### config.mk
export PLATFORM = asap7
export DESIGN_NAME = if_id_skid_register
export DESIGN_NICKNAME = d
export VERILOG_FILES = /design/src/rtl/if_id_skid_register.sv
export SDC_FILE = /design/constraint.sdc
export NUM_CORES = 1
export LEC_CHECK = 0
export BUFFER_PORTS_ARGS = -buffer_cell BUFx2_ASAP7_75t_R
export CAP_MARGIN = 20
export CELL_PAD_IN_SITES_DETAIL_PLACEMENT = 0
export CELL_PAD_IN_SITES_GLOBAL_PLACEMENT = 1
export CORE_MARGIN = 1.5
export CORE_UTILIZATION = 45
export CORNER = WC
export CTS_CLUSTER_SIZE = 30
export DETAILED_ROUTE_END_ITERATION = 8
export HOLD_SLACK_MARGIN = 15.0
export PLACE_DENSITY = 0.83
export SLEW_MARGIN = 20
export SYNTH_ARGS = -nofsm -noshare
export SYNTH_HDL_FRONTEND = slang
export SYNTH_SLANG_ARGS = --single-unit
### constraint.sdc
# times in ps, capacitances in fF
create_clock -name CLK -period 1610 [get_ports CLK]
set_clock_uncertainty 10 [all_clocks]
set_input_delay 322 -clock CLK [delete_from_list [all_inputs] [get_ports CLK]]
set_output_delay 322 -clock CLK [all_outputs]
set_load 3 [all_outputs]
### src/rtl/if_id_skid_register.sv
// IF/ID boundary: 2-entry skid buffer (output + skid register) with valid/ready handshake and flush.
// Optional IFID_PERF_COUNTERS_EN adds saturating bubble and flush counters.
module if_id_skid_register #(
    parameter int unsigned XLEN      = 32,
    parameter logic [31:0] NOP_INSTR = 32'h00000013
) (
    input  logic            CLK,
    input  logic            RST,
    input  logic [XLEN-1:0] IF_PC,
    input  logic [XLEN-1:0] IF_PC_PLUS4,
    input  logic [31:0]     IF_INSTRUCTION,
    input  logic            IF_VALID,
    output logic            IF_READY,
    input  logic            ID_READY,
    input  logic            FLUSH,
    output logic            ID_VALID,
    output logic [XLEN-1:0] ID_PC,
    output logic [XLEN-1:0] ID_PC_PLUS4,
`ifdef IFID_PERF_COUNTERS_EN
    output logic [31:0]     ID_INSTRUCTION,
    output logic [31:0]     BUBBLE_COUNT,
    output logic [31:0]     FLUSH_COUNT
`else
    output logic [31:0]     ID_INSTRUCTION
`endif
);

    logic            out_valid_q, out_valid_d;
    logic [XLEN-1:0] out_pc_q, out_pc_d;
    logic [XLEN-1:0] out_pc4_q, out_pc4_d;
    logic [31:0]     out_instr_q, out_instr_d;

    logic            skid_valid_q, skid_valid_d;
    logic [XLEN-1:0] skid_pc_q, skid_pc_d;
    logic [XLEN-1:0] skid_pc4_q, skid_pc4_d;
    logic [31:0]     skid_instr_q, skid_instr_d;

    logic            if_ready_q, if_ready_d;
    logic            accept;
    logic            consume;

    assign accept  = IF_VALID & if_ready_q;
    assign consume = out_valid_q & ID_READY;

    always_comb begin
        out_valid_d  = out_valid_q;
        out_pc_d     = out_pc_q;
        out_pc4_d    = out_pc4_q;
        out_instr_d  = out_instr_q;
        skid_valid_d = skid_valid_q;
        skid_pc_d    = skid_pc_q;
        skid_pc4_d   = skid_pc4_q;
        skid_instr_d = skid_instr_q;

        if (FLUSH) begin
            // Kill valid bits only; data registers keep their last contents.
            out_valid_d  = 1'b0;
            skid_valid_d = 1'b0;
        end else if (consume || !out_valid_q) begin
            if (skid_valid_q) begin
                // Skid is only occupied while IF_READY=0, so no accept can race this move.
                out_valid_d  = 1'b1;
                out_pc_d     = skid_pc_q;
                out_pc4_d    = skid_pc4_q;
                out_instr_d  = skid_instr_q;
                skid_valid_d = 1'b0;
            end else if (accept) begin
                out_valid_d = 1'b1;
                out_pc_d    = IF_PC;
                out_pc4_d   = IF_PC_PLUS4;
                out_instr_d = IF_INSTRUCTION;
            end else begin
                out_valid_d = 1'b0;
            end
        end else if (accept) begin
            skid_valid_d = 1'b1;
            skid_pc_d    = IF_PC;
            skid_pc4_d   = IF_PC_PLUS4;
            skid_instr_d = IF_INSTRUCTION;
        end

        if_ready_d = ~skid_valid_d;
    end

    always_ff @(posedge CLK or posedge RST) begin
        if (RST) begin
            out_valid_q  <= 1'b0;
            out_pc_q     <= '0;
            out_pc4_q    <= '0;
            out_instr_q  <= '0;
            skid_valid_q <= 1'b0;
            skid_pc_q    <= '0;
            skid_pc4_q   <= '0;
            skid_instr_q <= '0;
            if_ready_q   <= 1'b1;
        end else begin
            out_valid_q  <= out_valid_d;
            out_pc_q     <= out_pc_d;
            out_pc4_q    <= out_pc4_d;
            out_instr_q  <= out_instr_d;
            skid_valid_q <= skid_valid_d;
            skid_pc_q    <= skid_pc_d;
            skid_pc4_q   <= skid_pc4_d;
            skid_instr_q <= skid_instr_d;
            if_ready_q   <= if_ready_d;
        end
    end

    assign IF_READY       = if_ready_q;
    assign ID_VALID       = out_valid_q;
    assign ID_PC          = out_pc_q;
    assign ID_PC_PLUS4    = out_pc4_q;
    assign ID_INSTRUCTION = out_valid_q ? out_instr_q : NOP_INSTR;

`ifdef IFID_PERF_COUNTERS_EN
    logic [31:0] bubble_count_q, bubble_count_d;
    logic [31:0] flush_count_q, flush_count_d;

    always_comb begin
        bubble_count_d = bubble_count_q;
        flush_count_d  = flush_count_q;
        if (!out_valid_q && (bubble_count_q != 32'hFFFF_FFFF)) begin
            bubble_count_d = bubble_count_q + 32'd1;
        end
        if (FLUSH && (flush_count_q != 32'hFFFF_FFFF)) begin
            flush_count_d = flush_count_q + 32'd1;
        end
    end

    always_ff @(posedge CLK or posedge RST) begin
        if (RST) begin
            bubble_count_q <= '0;
            flush_count_q  <= '0;
        end else begin
            bubble_count_q <= bubble_count_d;
            flush_count_q  <= flush_count_d;
        end
    end

    assign BUBBLE_COUNT = bubble_count_q;
    assign FLUSH_COUNT  = flush_count_q;
`else
`endif

endmodule

### asap7_excerpts/config.mk
# Some lines of asap7/config.mk
# The design's config.mk overrides what is set with ?=.
export DONT_USE_CELLS          = *x1p*_ASAP7* *xp*_ASAP7*
export DONT_USE_CELLS          += SDF* ICG*
export IO_PLACER_H             ?= M4
export IO_PLACER_V             ?= M5
export PLACE_DENSITY ?= 0.60
export MIN_ROUTING_LAYER       ?= M2
export MIN_CLK_ROUTING_LAYER   ?= M4
export MAX_ROUTING_LAYER       ?= M7
### asap7_excerpts/tech.lef
# Some lines of asap7/lef/asap7_tech_1x_201209.lef
LAYER M1
  TYPE ROUTING ;
  DIRECTION VERTICAL ;
  PITCH 0.036 ;
  WIDTH 0.018 ;
END M1
LAYER M2
  TYPE ROUTING ;
  DIRECTION HORIZONTAL ;
  WIDTH 0.018 ;
  PITCH 0.045 0.036 ;
END M2
LAYER M3
  TYPE ROUTING ;
  DIRECTION VERTICAL ;
  PITCH 0.036 ;
  WIDTH 0.018 ;
END M3
LAYER M4
  TYPE ROUTING ;
  DIRECTION HORIZONTAL ;
  PITCH 0.048 ;
  WIDTH 0.024 ;
END M4
LAYER M5
  TYPE ROUTING ;
  DIRECTION VERTICAL ;
  PITCH 0.048 ;
  WIDTH 0.024 ;
END M5
LAYER M6
  TYPE ROUTING ;
  DIRECTION HORIZONTAL ;
  PITCH 0.064 ;
  WIDTH 0.032 ;
END M6
LAYER M7
  TYPE ROUTING ;
  DIRECTION VERTICAL ;
  PITCH 0.064 ;
  WIDTH 0.032 ;
  TYPE ROUTING ;
  DIRECTION VERTICAL ;
END M7
# Some lines of asap7/lef/asap7sc7p5t_28_R_1x_220121a.lef
SITE asap7sc7p5t
  CLASS CORE ;
  SIZE 0.054 BY 0.270 ;
END asap7sc7p5t
### asap7_excerpts/setRC.tcl
# Some lines of asap7/setRC.tcl
# kohm/um and fF/um, for estimates until the routed wires are extracted.
set_layer_rc -layer M2 -resistance 4.62311E-02 -capacitance 1.84542E-01
set_layer_rc -layer M3 -resistance 3.63251E-02 -capacitance 1.53955E-01
set_layer_rc -layer M4 -resistance 2.03083E-02 -capacitance 1.89434E-01
set_layer_rc -layer M5 -resistance 1.93005E-02 -capacitance 1.71593E-01
set_layer_rc -layer M6 -resistance 1.18619E-02 -capacitance 1.76146E-01
set_layer_rc -layer M7 -resistance 1.25311E-02 -capacitance 1.47030E-01
set_wire_rc -signal -resistance 3.23151E-02 -capacitance 1.73323E-01
set_wire_rc -clock -resistance 5.13971E-02 -capacitance 1.44549E-01
### asap7_excerpts/cells.lib
/* An excerpt, not the whole library; the values are those that the flow read. It holds, for a
   selection of cell families, the type with the most total area after synthesis of run 1. It also
   covers part of the worst setup path after synthesis of run 1. Delay tables are given for some
   arcs of that path. Where several tables fit an arc's edges, the slowest sets its delay; tables
   that set no delay on this path are left out. The other tables are samples, cut to their first
   index points. All files have the units and conditions of the first. Other cells, attributes and
   tables are omitted. */
/* asap7/lib/NLDM/asap7sc7p5t_INVBUF_RVT_SS_nldm_220122.lib.gz */
library (asap7sc7p5t_INVBUF_RVT_SS_nldm_211120) {
  delay_model : table_lookup;
  capacitive_load_unit (1,ff);
  leakage_power_unit : "1pW";
  time_unit : "1ps";
  voltage_unit : "1V";
  input_threshold_pct_fall : 50;
  input_threshold_pct_rise : 50;
  nom_temperature : 100;
  nom_voltage : 0.63;
  output_threshold_pct_fall : 50;
  output_threshold_pct_rise : 50;
  slew_lower_threshold_pct_fall : 10;
  slew_lower_threshold_pct_rise : 10;
  slew_upper_threshold_pct_fall : 90;
  slew_upper_threshold_pct_rise : 90;
  operating_conditions (PVT_0P63V_100C) {
    process : 1;
    temperature : 100;
    voltage : 0.63;
  }
  lu_table_template (delay_template_7x7_x1) {
    variable_1 : input_net_transition;
    variable_2 : total_output_net_capacitance;
  }
  cell (INVx1_ASAP7_75t_R) {
    area : 0.04374;
    pin (Y) {
      direction : output;
      function : "!A";
      timing () {
        related_pin : "A";
        timing_sense : negative_unate;
        timing_type : combinational;
        cell_fall (delay_template_7x7_x1) {
          index_1 ("5, 10, 20, 40, 80, 160, 320");
          index_2 ("0.72, 1.44, 2.88, 5.76, 11.52, 23.04, 46.08");
          values ( \
            "8.10077, 11.6397, 18.61, 32.5206, 60.4052, 116.053, 227.272", \
            "10.0385, 13.475, 20.5114, 34.4091, 62.2385, 117.783, 229.035", \
            "13.3213, 17.2632, 24.2587, 38.2193, 66.037, 121.527, 232.688", \
            "17.9629, 23.5335, 31.9242, 45.8725, 73.6283, 129.002, 240.03", \
            "24.2246, 32.2549, 44.0278, 61.344, 89.3587, 144.255, 254.776", \
            "32.7812, 43.8698, 60.0924, 84.6722, 119.795, 176.055, 286.655", \
            "43.8774, 59.4999, 82.2933, 116.631, 166.354, 236.966, 349.355" \
          );
        }
      }
    }
    pin (A) {
      direction : input;
      capacitance : 0.578766;
    }
  }
}
/* asap7/lib/NLDM/asap7sc7p5t_OA_RVT_SS_nldm_211120.lib.gz */
library (asap7sc7p5t_OA_RVT_SS_nldm_211120) {
  lu_table_template (delay_template_7x7_x1) {
    variable_1 : input_net_transition;
    variable_2 : total_output_net_capacitance;
  }
  power_lut_template (power_template_7x7_x1) {
    variable_1 : input_transition_time;
    variable_2 : total_output_net_capacitance;
  }
  cell (OAI21x1_ASAP7_75t_R) {
    area : 0.11664;
    leakage_power () {
      value : 1909.21;
    }
    pin (Y) {
      direction : output;
      function : "(!A1 * !A2) + (!B)";
      timing () {
        related_pin : "B";
        timing_sense : negative_unate;
        timing_type : combinational;
        when : "(!A1 * A2)";
        cell_rise (delay_template_7x7_x1) {
          index_1 ("5, 10, 20, 40, 80, 160, 320");
          index_2 ("0.72, 1.44, 2.88, 5.76, 11.52, 23.04, 46.08");
          values ( \
            "8.19309, 10.6471, 15.4318, 24.8415, 43.4322, 80.3532, 154.138", \
            "10.0021, 12.4443, 17.2734, 26.6699, 45.2691, 82.1106, 155.905", \
            "13.127, 16.0985, 20.9088, 30.3401, 48.9148, 85.7386, 159.617", \
            "17.3281, 21.4782, 27.9025, 37.7898, 56.5249, 93.3597, 166.807", \
            "22.5273, 28.4069, 37.5461, 51.2348, 71.7405, 108.416, 181.954", \
            "29.4795, 37.3772, 49.853, 68.9782, 97.3954, 139.059, 212.137", \
            "37.8437, 48.1842, 65.2948, 91.8773, 131.752, 189.849, 273.82" \
          );
        }
      }
      internal_power () {
        related_pin : "B";
        when : "(!A1 * A2)";
        rise_power (power_template_7x7_x1) {
          index_1 ("5, 10, 20");
          index_2 ("0.72, 1.44, 2.88");
          values ( \
            "0.260313, 0.26357, 0.266428", \
            "0.255686, 0.258936, 0.263544", \
            "0.249446, 0.253824, 0.256895" \
          );
        }
      }
    }
    pin (A1) {
      direction : input;
      capacitance : 1.02824;
    }
    pin (A2) {
      direction : input;
      capacitance : 0.874367;
    }
    pin (B) {
      direction : input;
      capacitance : 1.16756;
    }
  }
}
/* asap7/lib/NLDM/asap7sc7p5t_SEQ_RVT_SS_nldm_220123.lib */
library (asap7sc7p5t_SEQ_RVT_SS_nldm_220123) {
  power_lut_template (passive_power_template_7x1) {
    variable_1 : input_transition_time;
  }
  cell (DFFASRHQNx1_ASAP7_75t_R) {
    area : 0.37908;
    leakage_power () {
      value : 4004.39;
    }
    pin (QN) {
      direction : output;
      function : "IQN";
    }
    pin (CLK) {
      direction : input;
      capacitance : 0.433982;
      internal_power () {
        when : "(!D * !RESETN * !SETN * !QN)";
        rise_power (passive_power_template_7x1) {
          index_1 ("5, 10, 20");
          values ( \
            "0.212268, 0.210696, 0.208206" \
          );
        }
      }
    }
    pin (D) {
      direction : input;
      capacitance : 0.527811;
    }
    pin (RESETN) {
      direction : input;
      capacitance : 0.704025;
    }
    pin (SETN) {
      direction : input;
      capacitance : 1.02641;
    }
    ff (IQN,IQNN) {
      clear : "!SETN";
      clocked_on : "CLK";
      next_state : "!D";
      preset : "!RESETN";
    }
  }
}
/* asap7/lib/NLDM/asap7sc7p5t_SIMPLE_RVT_SS_nldm_211120.lib.gz */
library (asap7sc7p5t_SIMPLE_RVT_SS_nldm_211120) {
  lu_table_template (delay_template_7x7_x1) {
    variable_1 : input_net_transition;
    variable_2 : total_output_net_capacitance;
  }
  cell (NAND2x1_ASAP7_75t_R) {
    area : 0.08748;
    leakage_power () {
      value : 1019.9;
    }
    pin (Y) {
      direction : output;
      function : "(!A) + (!B)";
    }
    pin (A) {
      direction : input;
      capacitance : 0.924899;
    }
    pin (B) {
      direction : input;
      capacitance : 0.924444;
    }
  }
  cell (NOR2x1_ASAP7_75t_R) {
    area : 0.08748;
    leakage_power () {
      value : 1352.53;
    }
    pin (Y) {
      direction : output;
      function : "(!A * !B)";
    }
    pin (A) {
      direction : input;
      capacitance : 0.940205;
    }
    pin (B) {
      direction : input;
      capacitance : 0.955654;
    }
  }
  cell (OR4x1_ASAP7_75t_R) {
    area : 0.10206;
    leakage_power () {
      value : 1032.95;
    }
    pin (Y) {
      direction : output;
      function : "(A) + (B) + (C) + (D)";
      timing () {
        related_pin : "A";
        timing_sense : positive_unate;
        timing_type : combinational;
        cell_fall (delay_template_7x7_x1) {
          index_1 ("5, 10, 20, 40, 80, 160, 320");
          index_2 ("0.72, 1.44, 2.88, 5.76, 11.52, 23.04, 46.08");
          values ( \
            "50.1902, 56.5222, 66.5801, 83.3008, 112.865, 169.198, 280.721", \
            "50.6596, 56.9817, 67.0799, 83.7848, 113.391, 169.679, 281.2", \
            "52.3696, 58.6737, 68.78, 85.5284, 115.071, 171.416, 282.938", \
            "57.2389, 63.5329, 73.6193, 90.342, 119.919, 176.262, 287.793", \
            "67.2633, 73.7112, 83.9587, 100.724, 130.36, 186.675, 298.191", \
            "81.4114, 87.9599, 98.5347, 115.88, 146.335, 202.887, 314.39", \
            "102.339, 109.308, 120.295, 138.114, 168.306, 225.757, 337.953" \
          );
        }
      }
    }
    pin (A) {
      direction : input;
      capacitance : 0.553988;
    }
    pin (B) {
      direction : input;
      capacitance : 0.50988;
    }
    pin (C) {
      direction : input;
      capacitance : 0.505853;
    }
    pin (D) {
      direction : input;
      capacitance : 0.524946;
    }
  }
}
; ---- Yosys cells after proc, flatten, opt, wreduce, memory -nomap -nowiden
; Index checks and enable logic that the tools add are counted.
; W data, S select, Z words.
[word_totals]
reg_bits = 195
in_bits = 101
output_inout_bits = 98
elab_cells = 34
[classes]
mux = 14
n_bitwise = 5
reduce_logical = 6
[ops]
columns = operator, count
row1 = $mux W32, 7
row2 = $mux W1, 7
row3 = $reduce_and A3 Y1, 2
row4 = $reduce_bool A2 Y1, 2
row5 = $not A1 Y1, 3
row6 = $and A1 B1 Y1, 2
row7 = $logic_not A1 Y1, 1
row8 = $logic_or A1 B1 Y1, 1

; ---- Logic depth before layout (Yosys ltp)
; Gate-level depths: netlist of run 1.
[depth]
word_depth = 5
depth_mapped = 7

; ---- Least setup slack after synthesis of run 1
; No wires, ideal clock.
[synth_path]
path_kind = input to register
startpoint = input IF_VALID
endpoint = register out_instr_q[2]
setup_ps = 38.7
arrival_ps = 581.6
t_required_ps = 1561.3
setup_slack_ps = 979.7
cell_stages = 7
n_path_buf = 3
path_cell_list = INVx1 -> OA21x2 -> BUFx2 -> BUFx2 -> BUFx2 -> OR4x1 -> OAI21x1
[synth_via]
elab_chain_len = 3
[synth_rtl]
columns = element, line
row1 = start: declaration, 12  ; input logic IF_VALID,
row2 = $and A1 B1 Y1, 42  ; assign accept = IF_VALID & if_ready_q;
row3 = $reduce_bool A2 Y1 (no line), n/a
row4 = $reduce_and A3 Y1 (no line), n/a
row5 = end signal: assignment, 100  ; out_instr_q <= out_instr_d;
row6 = end: declaration, 31  ; logic [31:0] out_instr_q, out_instr_d;
; Every way passes these cells.
; A chain may end at the register's enable or synchronous reset.

; ---- Final worst setup path of run 1
[layout_path]
startpoint = register out_valid_q, in the netlist ID_VALID
endpoint = output ID_INSTRUCTION[30]
[layout_via]
elab_chain_len = 1
[layout_rtl]
columns = element, line
row1 = start: declaration, 28  ; logic out_valid_q, out_valid_d;
row2 = start signal: assignment, 97  ; out_valid_q <= out_valid_d;
row3 = $mux W32, 113  ; assign ID_INSTRUCTION = out_valid_q ? out_instr_q : NOP_INSTR;
row4 = end: declaration, 24  ; output logic [31:0] ID_INSTRUCTION
; Every way passes these cells.

; ---- Use of the excerpt's cells after synthesis of run 1
[synth_cell_usage]
columns = cell_type, count, total_area_um2
row1 = DFFASRHQNx1, 195, 73.921
row2 = OAI21x1, 97, 11.314
row3 = NOR2x1, 126, 11.022
row4 = OR4x1, 96, 9.798
row5 = NAND2x1, 99, 8.661
row6 = INVx1, 70, 3.062
row7 = types not in the excerpt (10), 276, 24.742
row8 = all cells, 959, 142.520

; ---- Cell delays on the worst setup path before layout of run 1
; No wires, ideal clock.
[synth_path_start]
path_kind = input to register
input_arrival_ps = 322.0
[synth_path_arcs]
columns = cell_type, arc, edge_in_out, input_transition_ps, fanout, load_cap_fF, arc_delay_ps
row1 = INVx1, A to Y, rise to fall, 0.0, 2, 1.05, 7.8
row2 = OA21x2, A2 to Y, fall to fall, 12.5, 1, 0.51, 34.8
row3 = BUFx2, A to Y, fall to fall, 13.8, 9, 5.86, 43.5
row4 = BUFx2, A to Y, fall to fall, 36.0, 10, 5.42, 50.2
row5 = BUFx2, A to Y, fall to fall, 34.1, 10, 5.51, 49.8
row6 = OR4x1, A to Y, fall to fall, 34.5, 1, 1.17, 59.8
row7 = OAI21x1, B to Y, fall to rise, 27.2, 1, 0.53, 13.7
[synth_path_end]
arrival_ps = 581.6
t_required_ps = 1561.3
setup_slack_ps = 979.7

==> metrics.log, run 1 <==
[metrics] Internal: 0.000223 W
[metrics] cts-stage hold buffer count: 0
[metrics] height of the chip: 20.8 um
[metrics] required time of the critical path: between 1000 and 1500 ps
[metrics] number of nets in the finished design: 1414
[metrics] core area: about 310 um2
[metrics] Die Footprint: 432 um2
[metrics] violations in the final reports: slew limit
[metrics] fraction of final layout cells with drive strength greater than 1: 0.338
[metrics] effective utilization at floorplan: 0.457
[metrics] count of pins over their slew limit: 32
[metrics] CP Class: reg2out
[metrics] Setup TNS Final: 0 ps
[metrics] detail-routed via count per cell: about 6.8
[metrics] final core area utilization: 0.552
[metrics] Final Wtd Congestion: 0.538
[metrics] largest net degree at the start of global routing: 99
[metrics] total grt overflow: 0
[metrics] net switching fraction of the power: 0.315
[metrics] Arrival @ worst endpoint: approximately 520 ps
[metrics] total CTS buffers: 17
[metrics] synthesis-stage register bit count: between 150 and 200
[metrics] total length of routed wires: 3030 um
[metrics] count of mapped cells out of synthesis: 959
[metrics] number of global-route vias before repair: 9108
[metrics] crit share post-route: 0.529
[metrics] count of distinct cell types in the synthesized netlist: 16
[metrics] worst-path maximum fanout: 23
[metrics] drt drc: 0
[metrics] syn avg cell area: 0.149 um2
[metrics] filler cell count: 1653
[metrics] setup repair after global routing missed its margin: no
[metrics] launching instance or port of the critical path: ID_VALID
[metrics] clock tree from TritonCTS: built
[metrics] share of power burned in the clock network: 0.261
[metrics] power spent charging and discharging nets: around 0.00010 W
[metrics] HPWL after DPL: 1990 um
[metrics] deepest level of the CTS H-tree: 4
[metrics] All-Layer GR Usage: 0.0850
[metrics] number of synthesis warnings: 1
[metrics] Die Span X: 20.8 um
[metrics] PD cells: 1910 nW/um2
[metrics] Area Growth Syn to Fin: 20.8%
[metrics] number of hold violations in the final report: 0
[metrics] FF-to-FF Start: ID_VALID
[metrics] global-route wire length before repair: roughly 4800 um
[metrics] transition time of the tightest slew-check pin: 338 ps
[metrics] remaining antenna violation count after routing: 0
[metrics] status: finished, violations left
[metrics] CTS sink cnt: 195
[metrics] clock-pin transition on the worst setup and hold timing paths: 29 ps
[metrics] vias after detailed routing: 9883
[metrics] slew margin rel.: -0.0555
[metrics] worst-case hold slack: around 71 ps
[metrics] top achievable clock speed: 1170 MHz
[metrics] endpoint class of the critical path: output pin
[metrics] Max-cap violations: 0
[metrics] buffers from clock root to sink, at most: 2
[metrics] root buf cell: BUFx4_ASAP7_75t_R
[metrics] fraction of power consumed by combinational cells: 0.260
[metrics] sequential fraction of design power: 0.479
[metrics] sequential fraction of the synthesis area: 0.519
[metrics] number of setup buffers added after CTS: 0
[metrics] Leak: around 1700 nW
[metrics] Max IR drop VDD: 0.598 mV
[metrics] initial detailed-routing violation count: 246
[metrics] Final setup violation count: 0
[metrics] # rows: 65
[metrics] number of I/O pins: a little under 200
[metrics] post-cts resize count: 0
[metrics] Pre-Repair DR Iteration Count: 4
[metrics] Syn Std Cell Area: about 140 um2
[metrics] insertion delay to the later sink of the worst-skew pair: roughly 130 ps
[metrics] Port-buffer cells: 198
[metrics] nature of the critical path startpoint: flop
[metrics] minimum clock period after layout: 852 ps
[metrics] average wire per standard cell: between 2 and 2.5 um
[metrics] start point of the worst hold path: ID_PC_PLUS4[4]
[metrics] ant diodes: 0
[metrics] path category of the worst min-delay check: reg2reg
==> cells in the mapped netlist <==
master                     n  area [um2]
BUFx3_ASAP7_75t_R         19        1.66
OR4x1_ASAP7_75t_R         96        9.80
OR3x1_ASAP7_75t_R          2       0.175
NOR2x2_ASAP7_75t_R         1       0.146
DFFASRHQNx1_ASAP7_75t_R  195        73.9
AO21x1_ASAP7_75t_R         1      0.0875
NAND2x1_ASAP7_75t_R       99        8.66
NOR2x1_ASAP7_75t_R       126        11.0
BUFx2_ASAP7_75t_R         57        4.16
OAI21x1_ASAP7_75t_R       97        11.3
BUFx4f_ASAP7_75t_R         1       0.117
OA21x2_ASAP7_75t_R        97        9.90
AND2x2_ASAP7_75t_R        96        8.40
INVx1_ASAP7_75t_R         70        3.06
TIEHIx1_ASAP7_75t_R        1      0.0437
INVx2_ASAP7_75t_R          1      0.0583
==> cell families (layout without fill, tap and decap cells) <==
family,Yosys count,in the layout,share of synthesized area
AOI/OAI and AO/OA,195,195,0.149
and+or+nand+nor,420,420,0.268
buffers and inverters,148,321,0.0635
DFF,195,195,0.519
other,1,195,0.000307
==> area by class of cell <==
class	count	area [um2]	area share
Clock inverter	9	1.04	0.00601
Clock buffer	23	4.20	0.0244
Tie cell	195	8.53	0.0495
Multi-Input combinational cell	615	59.5	0.346
Inverter	71	3.21	0.0186
Timing Repair Buffer	218	18.0	0.105
Tap cell	130	3.79	0.0220
Sequential cell	195	73.9	0.429
==> power by group through the flow <==
stage | clock (W) | sequential, W | combinational (W)
after floorplan | 0 | 0.000158 | 0.0000659
after global placement | 0 | 0.000159 | 0.0000837
after detailed placement | 0 | 0.000159 | 0.0000847
after CTS | 0.0000871 | 0.000157 | 0.0000849
after global routing | 0.0000904 | 0.000159 | 0.0000903
final | 0.0000857 | 0.000157 | 0.0000852
==> sequential cells by signal (all words and copies together) (netlist names) <==
register and count:
skid_instr_q 32, skid_pc_q 32, skid_pc4_q 32, IF_READY 1, ID_PC_PLUS4 32, out_instr_q 32
skid_valid_q 1, ID_VALID 1, ID_PC 32
==> worst paths after layout <==
| kind | endpoint | slack, ps | cells after the start |
|---|---|---|---|
| worst max register to register | skid_pc4_q[28] | 982 | 8 |
| max in group asynchronous | IF_READY | 1051 | 3 |
| min in group asynchronous | ID_PC_PLUS4[4] | 222 | 2 |
| worst max-delay path | ID_INSTRUCTION[30] | 758 | 3 |
| worst min register to register | ID_PC_PLUS4[4] | 71 | 1 |
| worst min-delay path | ID_PC_PLUS4[4] | 71 | 1 |
==> cells in the final DEF (no fill, tap or decap) <==
cell type                 instances
NOR2x1_ASAP7_75t_R              126
BUFx3_ASAP7_75t_R                 3
BUFx4_ASAP7_75t_R                 1
BUFx5_ASAP7_75t_R                 4
NOR2x2_ASAP7_75t_R                1
BUFx16f_ASAP7_75t_R               5
BUFx6f_ASAP7_75t_R                3
BUFx2_ASAP7_75t_R               203
AO21x2_ASAP7_75t_R                1
INVx2_ASAP7_75t_R                 1
OR4x1_ASAP7_75t_R                96
TIEHIx1_ASAP7_75t_R             195
NAND2x1_ASAP7_75t_R              99
INVx6_ASAP7_75t_R                 2
BUFx10_ASAP7_75t_R               19
INVx1_ASAP7_75t_R                68
OAI21x1_ASAP7_75t_R              97
OA21x2_ASAP7_75t_R               97
OR3x1_ASAP7_75t_R                 2
BUFx24_ASAP7_75t_R                1
CKINVDCx5p33_ASAP7_75t_R          1
AND2x2_ASAP7_75t_R               96
DFFASRHQNx1_ASAP7_75t_R         195
BUFx4f_ASAP7_75t_R                2
INVx3_ASAP7_75t_R                 3
INVx4_ASAP7_75t_R                 5
==> per-layer routing <==
metal | part of all wire | up-vias | track usage | wire length (um)
M7 | 0 | - | 0 | 0
M3 | 0.46 | 571 | 0.161 | 1410
M2 | 0.40 | 5550 | 0.202 | 1200
M4 | 0.099 | 121 | 0.0309 | 300
M1 | - | 3641 | - | -
M6 | 0 | 0 | 0 | 0
M5 | 0.040 | 0 | 0.0251 | 122
==> through the flow <==
| stage | power [W] | std cells | worst slack [ps] | cell area [um2] |
|---|---|---|---|---|
| final | 0.000328 | 1456 | 758 | 172 |
| after global routing | 0.000340 | 1456 | 734 | 172 |
| after CTS | 0.000329 | 1448 | 754 | 170 |
| after detailed placement | 0.000244 | 1416 | 807 | 165 |
| after global placement | 0.000243 | 1416 | 808 | 165 |
| after floorplan | 0.000224 | 1153 | 95.0 | 151 |
==> critical path: stages (launching register included) <==
cell	delay, ps
DFFASRHQNx1_ASAP7_75t_R	150
BUFx2_ASAP7_75t_R	131
NOR2x1_ASAP7_75t_R	51
BUFx2_ASAP7_75t_R	48
Note: power is estimated with default switching activity, not from simulation.
==> run 2, diff against run 1 <==
--- a/config.mk
+++ b/config.mk
@@ -10,12 +10,12 @@
 export CELL_PAD_IN_SITES_DETAIL_PLACEMENT = 0
 export CELL_PAD_IN_SITES_GLOBAL_PLACEMENT = 1
 export CORE_MARGIN = 1.5
-export CORE_UTILIZATION = 45
+export CORE_UTILIZATION = 41
 export CORNER = WC
 export CTS_CLUSTER_SIZE = 30
 export DETAILED_ROUTE_END_ITERATION = 8
 export HOLD_SLACK_MARGIN = 15.0
-export PLACE_DENSITY = 0.83
+export PLACE_DENSITY = 0.8
 export SLEW_MARGIN = 20
 export SYNTH_ARGS = -nofsm -noshare
 export SYNTH_HDL_FRONTEND = slang
==> constraint.sdc (replaced) <==
# times in ps, capacitances in fF
create_clock -name CLK -period 750 [get_ports CLK]
set_clock_uncertainty 10 [all_clocks]
set_input_delay 150 -clock CLK [delete_from_list [all_inputs] [get_ports CLK]]
set_output_delay 150 -clock CLK [all_outputs]
set_load 3 [all_outputs]
==> run 2 against run 1 <==
Non-clock buffer count up 6. Final cell count grew 0.82%. Clock power grew 120%. Global-route usage decreased by 0.25 points. Clock-buffer cell count is 3 higher. Utilization decreased by 5.2 points. Sequential power grew 110%. Flip-flop and latch count stayed put. Die area up 8.3%. The run now ends clean.
==> metrics.log, run 2 (synthesis gave the netlist of run 1 again) <==
[metrics] HPWL after DPL: 2160 um (was 1990 um)
[metrics] Final Wtd Congestion: 0.539 (was 0.538)
[metrics] clock tree from TritonCTS: built (unchanged)
[metrics] M3 WL post-DR: 1470 um (was 1410 um)
[metrics] Die Footprint: 468 um2 (was 432 um2)
[metrics] crit share post-route: 0.835
[metrics] number of setup buffers added after CTS: 0 (unchanged)
[metrics] All-Layer GR Usage: 0.0825 (was 0.0850)
[metrics] clock-pin transition on the worst setup and hold timing paths: 28 ps (was 29 ps)
[metrics] initial detailed-routing violation count: 245 (was 246)
[metrics] endpoint class of the critical path: output pin (unchanged)
[metrics] CTS sink cnt: 195 (unchanged)
[metrics] CP Class: reg2out (unchanged)
[metrics] buffers from clock root to sink, at most: 2 (unchanged)
[metrics] height of the chip: 21.6 um (was 20.8 um)
[metrics] total grt overflow: 0 (unchanged)
[metrics] deepest level of the CTS H-tree: 4 (unchanged)
[metrics] Final setup violation count: 0 (unchanged)
[metrics] Max-cap violations: 0 (unchanged)
[metrics] status: completed (was finished, violations left)
[metrics] number of nets in the finished design: 1420 (was 1414)
[metrics] filler cell count: 1795 (was 1653)
[metrics] vias after detailed routing: 9854 (was 9883)
[metrics] fraction of final layout cells with drive strength greater than 1: 0.341 (was 0.338)
[metrics] Arrival @ worst endpoint: 466 ps (was 520 ps)
[metrics] number of hold violations in the final report: 0 (unchanged)
[metrics] remaining antenna violation count after routing: 0 (unchanged)
[metrics] number of global-route vias before repair: 9183 (was 9108)
[metrics] Max IR drop VDD: 1.48 mV (was 0.598 mV)
[metrics] total length of routed M4 wires: 316 um (was 300 um)
[metrics] Port-buffer cells: 198 (unchanged)
[metrics] M2 Wirelength: 1240 um (was 1200 um)
[metrics] top layer used by detailed routing: M5 (unchanged)
[metrics] # rows: 68 (was 65)
[metrics] Die Span X: 21.6 um (was 20.8 um)
[metrics] nature of the critical path startpoint: flop (unchanged)
[metrics] average wire per standard cell: 2.14 um (was 2.08 um)
[metrics] cts-stage hold buffer count: 0 (unchanged)
[metrics] worst-path maximum fanout: 14 (was 23)
[metrics] highest-count cells in the layout ignoring fill and taps: BUFx2_ASAP7_75t_R (212), DFFASRHQNx1_ASAP7_75t_R (195), TIEHIx1_ASAP7_75t_R (195) (was BUFx2_ASAP7_75t_R (203), DFFASRHQNx1_ASAP7_75t_R (195), TIEHIx1_ASAP7_75t_R (195))
[metrics] most common cell after layout, fill and taps aside: BUFx2_ASAP7_75t_R (unchanged)
[metrics] Area Growth Syn to Fin: 20.2% (was 20.8%)
[metrics] global-route wire length before repair: 4960 um (was 4820 um)
[metrics] core area: 342 um2 (was 312 um2)
[metrics] PD cells: 4120 nW/um2 (was 1910 nW/um2)
[metrics] Leak: 1670 nW (was 1710 nW)
[metrics] ant diodes: 0 (unchanged)
[metrics] path category of the worst min-delay check: in2async (was reg2reg)
[metrics] detail-routed via count per cell: 6.71 (was 6.79)
[metrics] final core area utilization: 0.501 (was 0.552)
[metrics] top achievable clock speed: 1600 MHz
[metrics] minimum clock period after layout: 626 ps
[metrics] Pre-Repair DR Iteration Count: 4 (unchanged)
[metrics] transition time of the tightest slew-check pin: 235 ps (was 338 ps)
[metrics] required time of the critical path: 590 ps (was 1278 ps)
[metrics] setup repair after global routing missed its margin: no (unchanged)
[metrics] number of I/O pins: 199 (unchanged)
[metrics] drt drc: 0 (unchanged)
[metrics] slew margin rel.: 0.267 (was -0.0555)
[metrics] root buf cell: BUFx4_ASAP7_75t_R (unchanged)
[metrics] insertion delay to the later sink of the worst-skew pair: 129 ps (was 126 ps)
[metrics] count of pins over their slew limit: 0 (was 32)
[metrics] Setup TNS Final: 0 ps (unchanged)
[metrics] post-cts resize count: 0 (unchanged)
[metrics] total CTS buffers: 17 (unchanged)
[metrics] total length of routed wires: 3140 um (was 3030 um)
[metrics] effective utilization at floorplan: 0.417 (was 0.457)
[metrics] largest net degree at the start of global routing: 66 (was 99)
## run 2: report_power, final
part / internal, W / switching [W] / leakage, nW
Clock: 0.000103 / 0.0000857 / 102
Combinational: 0.0000894 / 0.0000904 / 1070
Sequential: 0.000294 / 0.0000426 / 497
## run 2: critical path: stages, from the launching register on
cell and delay [ps]:
DFFASRHQNx1_ASAP7_75t_R 148, BUFx2_ASAP7_75t_R 102, NOR2x1_ASAP7_75t_R 38, BUFx2_ASAP7_75t_R 44
## run 2: routing by layer
metal	vias up	global-route usage
M7	-	0
M6	0	0
M5	0	0.0232
M4	111	0.0302
M3	537	0.158
M2	5553	0.195
M1	3653	-
## run 2: area by class of cell
type,count,area [um2],share of cell area
Multi-Input combinational cell,615,59.5,0.347
Tie cell,195,8.53,0.0498
Inverter,71,3.27,0.0191
Tap cell,136,3.97,0.0232
Clock buffer,26,4.72,0.0276
Sequential cell,195,73.9,0.432
Clock inverter,6,0.481,0.00281
Timing Repair Buffer,224,16.9,0.0985
## run 2: worst paths after layout
kind / startpoint / endpoint / slack [ps] / cells past startpoint
setup / recovery: ID_VALID / ID_INSTRUCTION[28] / 124 / 3
hold / removal: RST / ID_PC[15] / 43 / 2
setup reg to reg: ID_VALID / skid_pc4_q[19] / 167 / 5
hold reg to reg: ID_PC_PLUS4[27] / ID_PC_PLUS4[27] / 71 / 1
max in group asynchronous: RST / ID_PC[9] / 482 / 3
min in group CLK: IF_PC[0] / skid_pc_q[0] / 45 / 2
## run 2: stage by stage
step	power [W]	cells	setup WS [ps]	area, um2	hold slack, ps
global route	0.000732	1468	99.3	171	34.2
finish	0.000706	1468	124	171	43.4
floorplan	0.000476	1153	193	151	69.1
CTS	0.000711	1468	115	171	40.0
detailed placement	0.000523	1436	178	166	72.3
global placement	0.000521	1436	189	166	71.5
==> run 3, diff against run 2 <==
--- a/config.mk
+++ b/config.mk
@@ -10,12 +10,12 @@
 export CELL_PAD_IN_SITES_DETAIL_PLACEMENT = 0
 export CELL_PAD_IN_SITES_GLOBAL_PLACEMENT = 1
 export CORE_MARGIN = 1.5
-export CORE_UTILIZATION = 41
+export CORE_UTILIZATION = 45
 export CORNER = WC
 export CTS_CLUSTER_SIZE = 30
 export DETAILED_ROUTE_END_ITERATION = 8
 export HOLD_SLACK_MARGIN = 15.0
-export PLACE_DENSITY = 0.8
+export PLACE_DENSITY = 0.83
 export SLEW_MARGIN = 20
 export SYNTH_ARGS = -nofsm -noshare
 export SYNTH_HDL_FRONTEND = slang
==> constraint.sdc (replaced) <==
# times in ps, capacitances in fF
create_clock -name CLK -period 660 [get_ports CLK]
set_clock_uncertainty 10 [all_clocks]
set_input_delay 132 -clock CLK [delete_from_list [all_inputs] [get_ports CLK]]
set_output_delay 132 -clock CLK [all_outputs]
set_load 3 [all_outputs]
==> run 3 against run 2 <==
Sequential share of layout area shrank 0.18 points. Routed wire length is 3.9% lower. Register-to-register slack lost 46 ps. Combinational power up 14%. Flip-flop and latch count is the same. Design area grew 0.43%. Utilization is 5.1 points higher. Clock power up 12%. Worst setup slack worse by 65 ps. Total power grew 13%. Die area shrank 7.7%. Hold slack got worse by 17 ps. Critical endpoint is now ID_INSTRUCTION[29]. Largest power group unchanged. Highest routed layer unchanged.
==> metrics.log, run 3 (synthesis gave the netlist of run 1 again) <==
[metrics] # rows: 65 (was 68)
[metrics] Max-cap violations: 0 (unchanged)
[metrics] pre-CTS setup slack: 129 ps (was 178 ps)
[metrics] filler cell count: 1658 (was 1795)
[metrics] average wire per standard cell: 2.07 um (was 2.14 um)
[metrics] root buf cell: BUFx4_ASAP7_75t_R (unchanged)
[metrics] height of the chip: 20.8 um (was 21.6 um)
[metrics] effective utilization at floorplan: 0.457 (was 0.417)
[metrics] CTS sink cnt: 195 (unchanged)
[metrics] PD cells: 4650 nW/um2 (was 4120 nW/um2)
[metrics] GR M4 Demand/Resource: 0.0321 (was 0.0302)
[metrics] busiest layer in global routing: M2 (unchanged)
[metrics] HPWL after DPL: 2040 um (was 2160 um)
[metrics] Max IR drop VDD: 1.46 mV (was 1.48 mV)
[metrics] cts-stage hold buffer count: 0 (unchanged)
[metrics] core area: 312 um2 (was 342 um2)
[metrics] M3 WL post-DR: 1420 um (was 1470 um)
[metrics] setup repair after global routing missed its margin: no (unchanged)
[metrics] Final Wtd Congestion: 0.549 (was 0.539)
[metrics] initial detailed-routing violation count: 179 (was 245)
[metrics] remaining antenna violation count after routing: 0 (unchanged)
[metrics] total grt overflow: 0 (unchanged)
[metrics] number of I/O pins: 199 (unchanged)
[metrics] worst-case hold slack: 26.7 ps (was 43.4 ps)
[metrics] crit share post-route: 0.911
[metrics] nature of the critical path startpoint: flop (unchanged)
[metrics] total CTS buffers: 17 (unchanged)
[metrics] All-Layer GR Usage: 0.0845 (was 0.0825)
[metrics] buffers from clock root to sink, at most: 2 (unchanged)
[metrics] number of hold violations in the final report: 0 (unchanged)
[metrics] count of pins over their slew limit: 0 (unchanged)
[metrics] global-route track usage on M2: 0.202 (was 0.195)
[metrics] status: completed (unchanged)
[metrics] highest-count cells in the layout ignoring fill and taps: BUFx2_ASAP7_75t_R (202), DFFASRHQNx1_ASAP7_75t_R (195), TIEHIx1_ASAP7_75t_R (195) (was BUFx2_ASAP7_75t_R (212), DFFASRHQNx1_ASAP7_75t_R (195), TIEHIx1_ASAP7_75t_R (195))
[metrics] minimum clock period after layout: 601 ps
[metrics] transition time of the tightest slew-check pin: 227 ps (was 235 ps)
[metrics] Final Power: 0.000800 W (was 0.000706 W)
[metrics] top achievable clock speed: about 1700 MHz
[metrics] Die Span X: 20.8 um (was 21.6 um)
[metrics] Leak: 1690 nW (was 1670 nW)
[metrics] required time of the critical path: 518 ps (was 590 ps)
[metrics] Die Footprint: 432 um2 (was 468 um2)
[metrics] most common cell after layout, fill and taps aside: BUFx2_ASAP7_75t_R (unchanged)
[metrics] CP Class: reg2out (unchanged)
[metrics] Port-buffer cells: 198 (unchanged)
[metrics] Final setup violation count: 0 (unchanged)
[metrics] slew margin rel.: 0.292 (was 0.267)
[metrics] drt drc: 0 (unchanged)
[metrics] clock-pin transition on the worst setup and hold timing paths: 27 ps (was 28 ps)
[metrics] global-route wire length before repair: 4790 um (was 4960 um)
[metrics] number of nets in the finished design: 1415 (was 1420)
[metrics] Setup TNS Final: 0 ps (unchanged)
[metrics] M3 global-route usage: 0.159 (was 0.158)
[metrics] number of global-route vias before repair: 9096 (was 9183)
[metrics] deepest level of the CTS H-tree: 4 (unchanged)
[metrics] Arrival @ worst endpoint: 459 ps (was 466 ps)
[metrics] Pre-Repair DR Iteration Count: 4 (unchanged)
[metrics] detail-routed via count per cell: 6.74 (was 6.71)
[metrics] total length of routed M4 wires: 284 um (was 316 um)
[metrics] ant diodes: 0 (unchanged)
[metrics] largest net degree at the start of global routing: 98 (was 66)
[metrics] total length of routed wires: 3020 um (was 3140 um)
[metrics] path category of the worst min-delay check: in2async (unchanged)
[metrics] M2 Wirelength: 1200 um (was 1240 um)
[metrics] clock tree from TritonCTS: built (unchanged)
[metrics] vias after detailed routing: 9822 (was 9854)
[metrics] endpoint class of the critical path: output pin (unchanged)
[metrics] insertion delay to the later sink of the worst-skew pair: 129 ps (about the same)
[metrics] worst-path maximum fanout: 26 (was 14)
[metrics] fraction of final layout cells with drive strength greater than 1: 0.338 (was 0.341)
[metrics] Area Growth Syn to Fin: 20.7% (was 20.2%)
[metrics] min setup slack post-route: 59.0 ps (was 124 ps)
-- run 3: cell type report --
type	count	area (um2)	share of cell area
clock inverters	11	1.56	0.00907
clock buffers	21	3.99	0.0232
inverters	71	3.27	0.0190
well taps	130	3.79	0.0220
flip-flops and latches	195	73.9	0.430
tie cells	195	8.53	0.0496
multi-input cells	615	59.5	0.346
repair buffers	219	17.4	0.101
-- run 3: final timing paths --
path                       startpoint                  to  slack, ps  cells after the start
max                          ID_VALID  ID_INSTRUCTION[29]         59                      3
min                               RST           ID_PC[11]         27                      2
max reg2reg                  ID_VALID        skid_pc_q[9]        120                      7
min reg2reg                 ID_PC[28]           ID_PC[28]         71                      1
max in group asynchronous         RST      ID_PC_PLUS4[3]        423                      3
min in group CLK            IF_PC[20]       skid_pc_q[20]         28                      2
-- run 3: timing repair --
| action | in CTS | in global routing |
|---|---|---|
| gates resized for setup | 0 | 1 |
| hold endpoints to repair | 0 | 0 |
| endpoints found under the setup margin | 0 | 15 |
| setup buffers | 0 | 0 |
-- run 3: per-layer routing --
metal	part of all wire	vias up
M7	0	-
M6	0	0
M5	0.037	0
M4	0.094	114
M3	0.47	541
M2	0.40	5524
M1	-	3643
-- run 3: through the flow --
stage,utilization,cells,area [um2]
floorplan,-,1153,151
global placement,0.531,1423,166
detailed placement,0.531,1423,166
CTS,0.549,1455,171
global route,0.552,1457,172
finish,0.552,1457,172
-- run 3: report_power, final --
| group | switching, W | internal, W | leakage [nW] | total (W) |
|---|---|---|---|---|
| registers | 0.0000484 | 0.000334 | 497 | 0.000383 |
| clock network | 0.000106 | 0.000106 | 101 | 0.000212 |
| logic | 0.000102 | 0.000102 | 1090 | 0.000206 |
-- run 3: worst max-delay path, cell delays in order, from the launching register on --
cell and delay (ps):
DFFASRHQNx1_ASAP7_75t_R 126, BUFx3_ASAP7_75t_R 101, NOR2x1_ASAP7_75t_R 44, BUFx2_ASAP7_75t_R 46
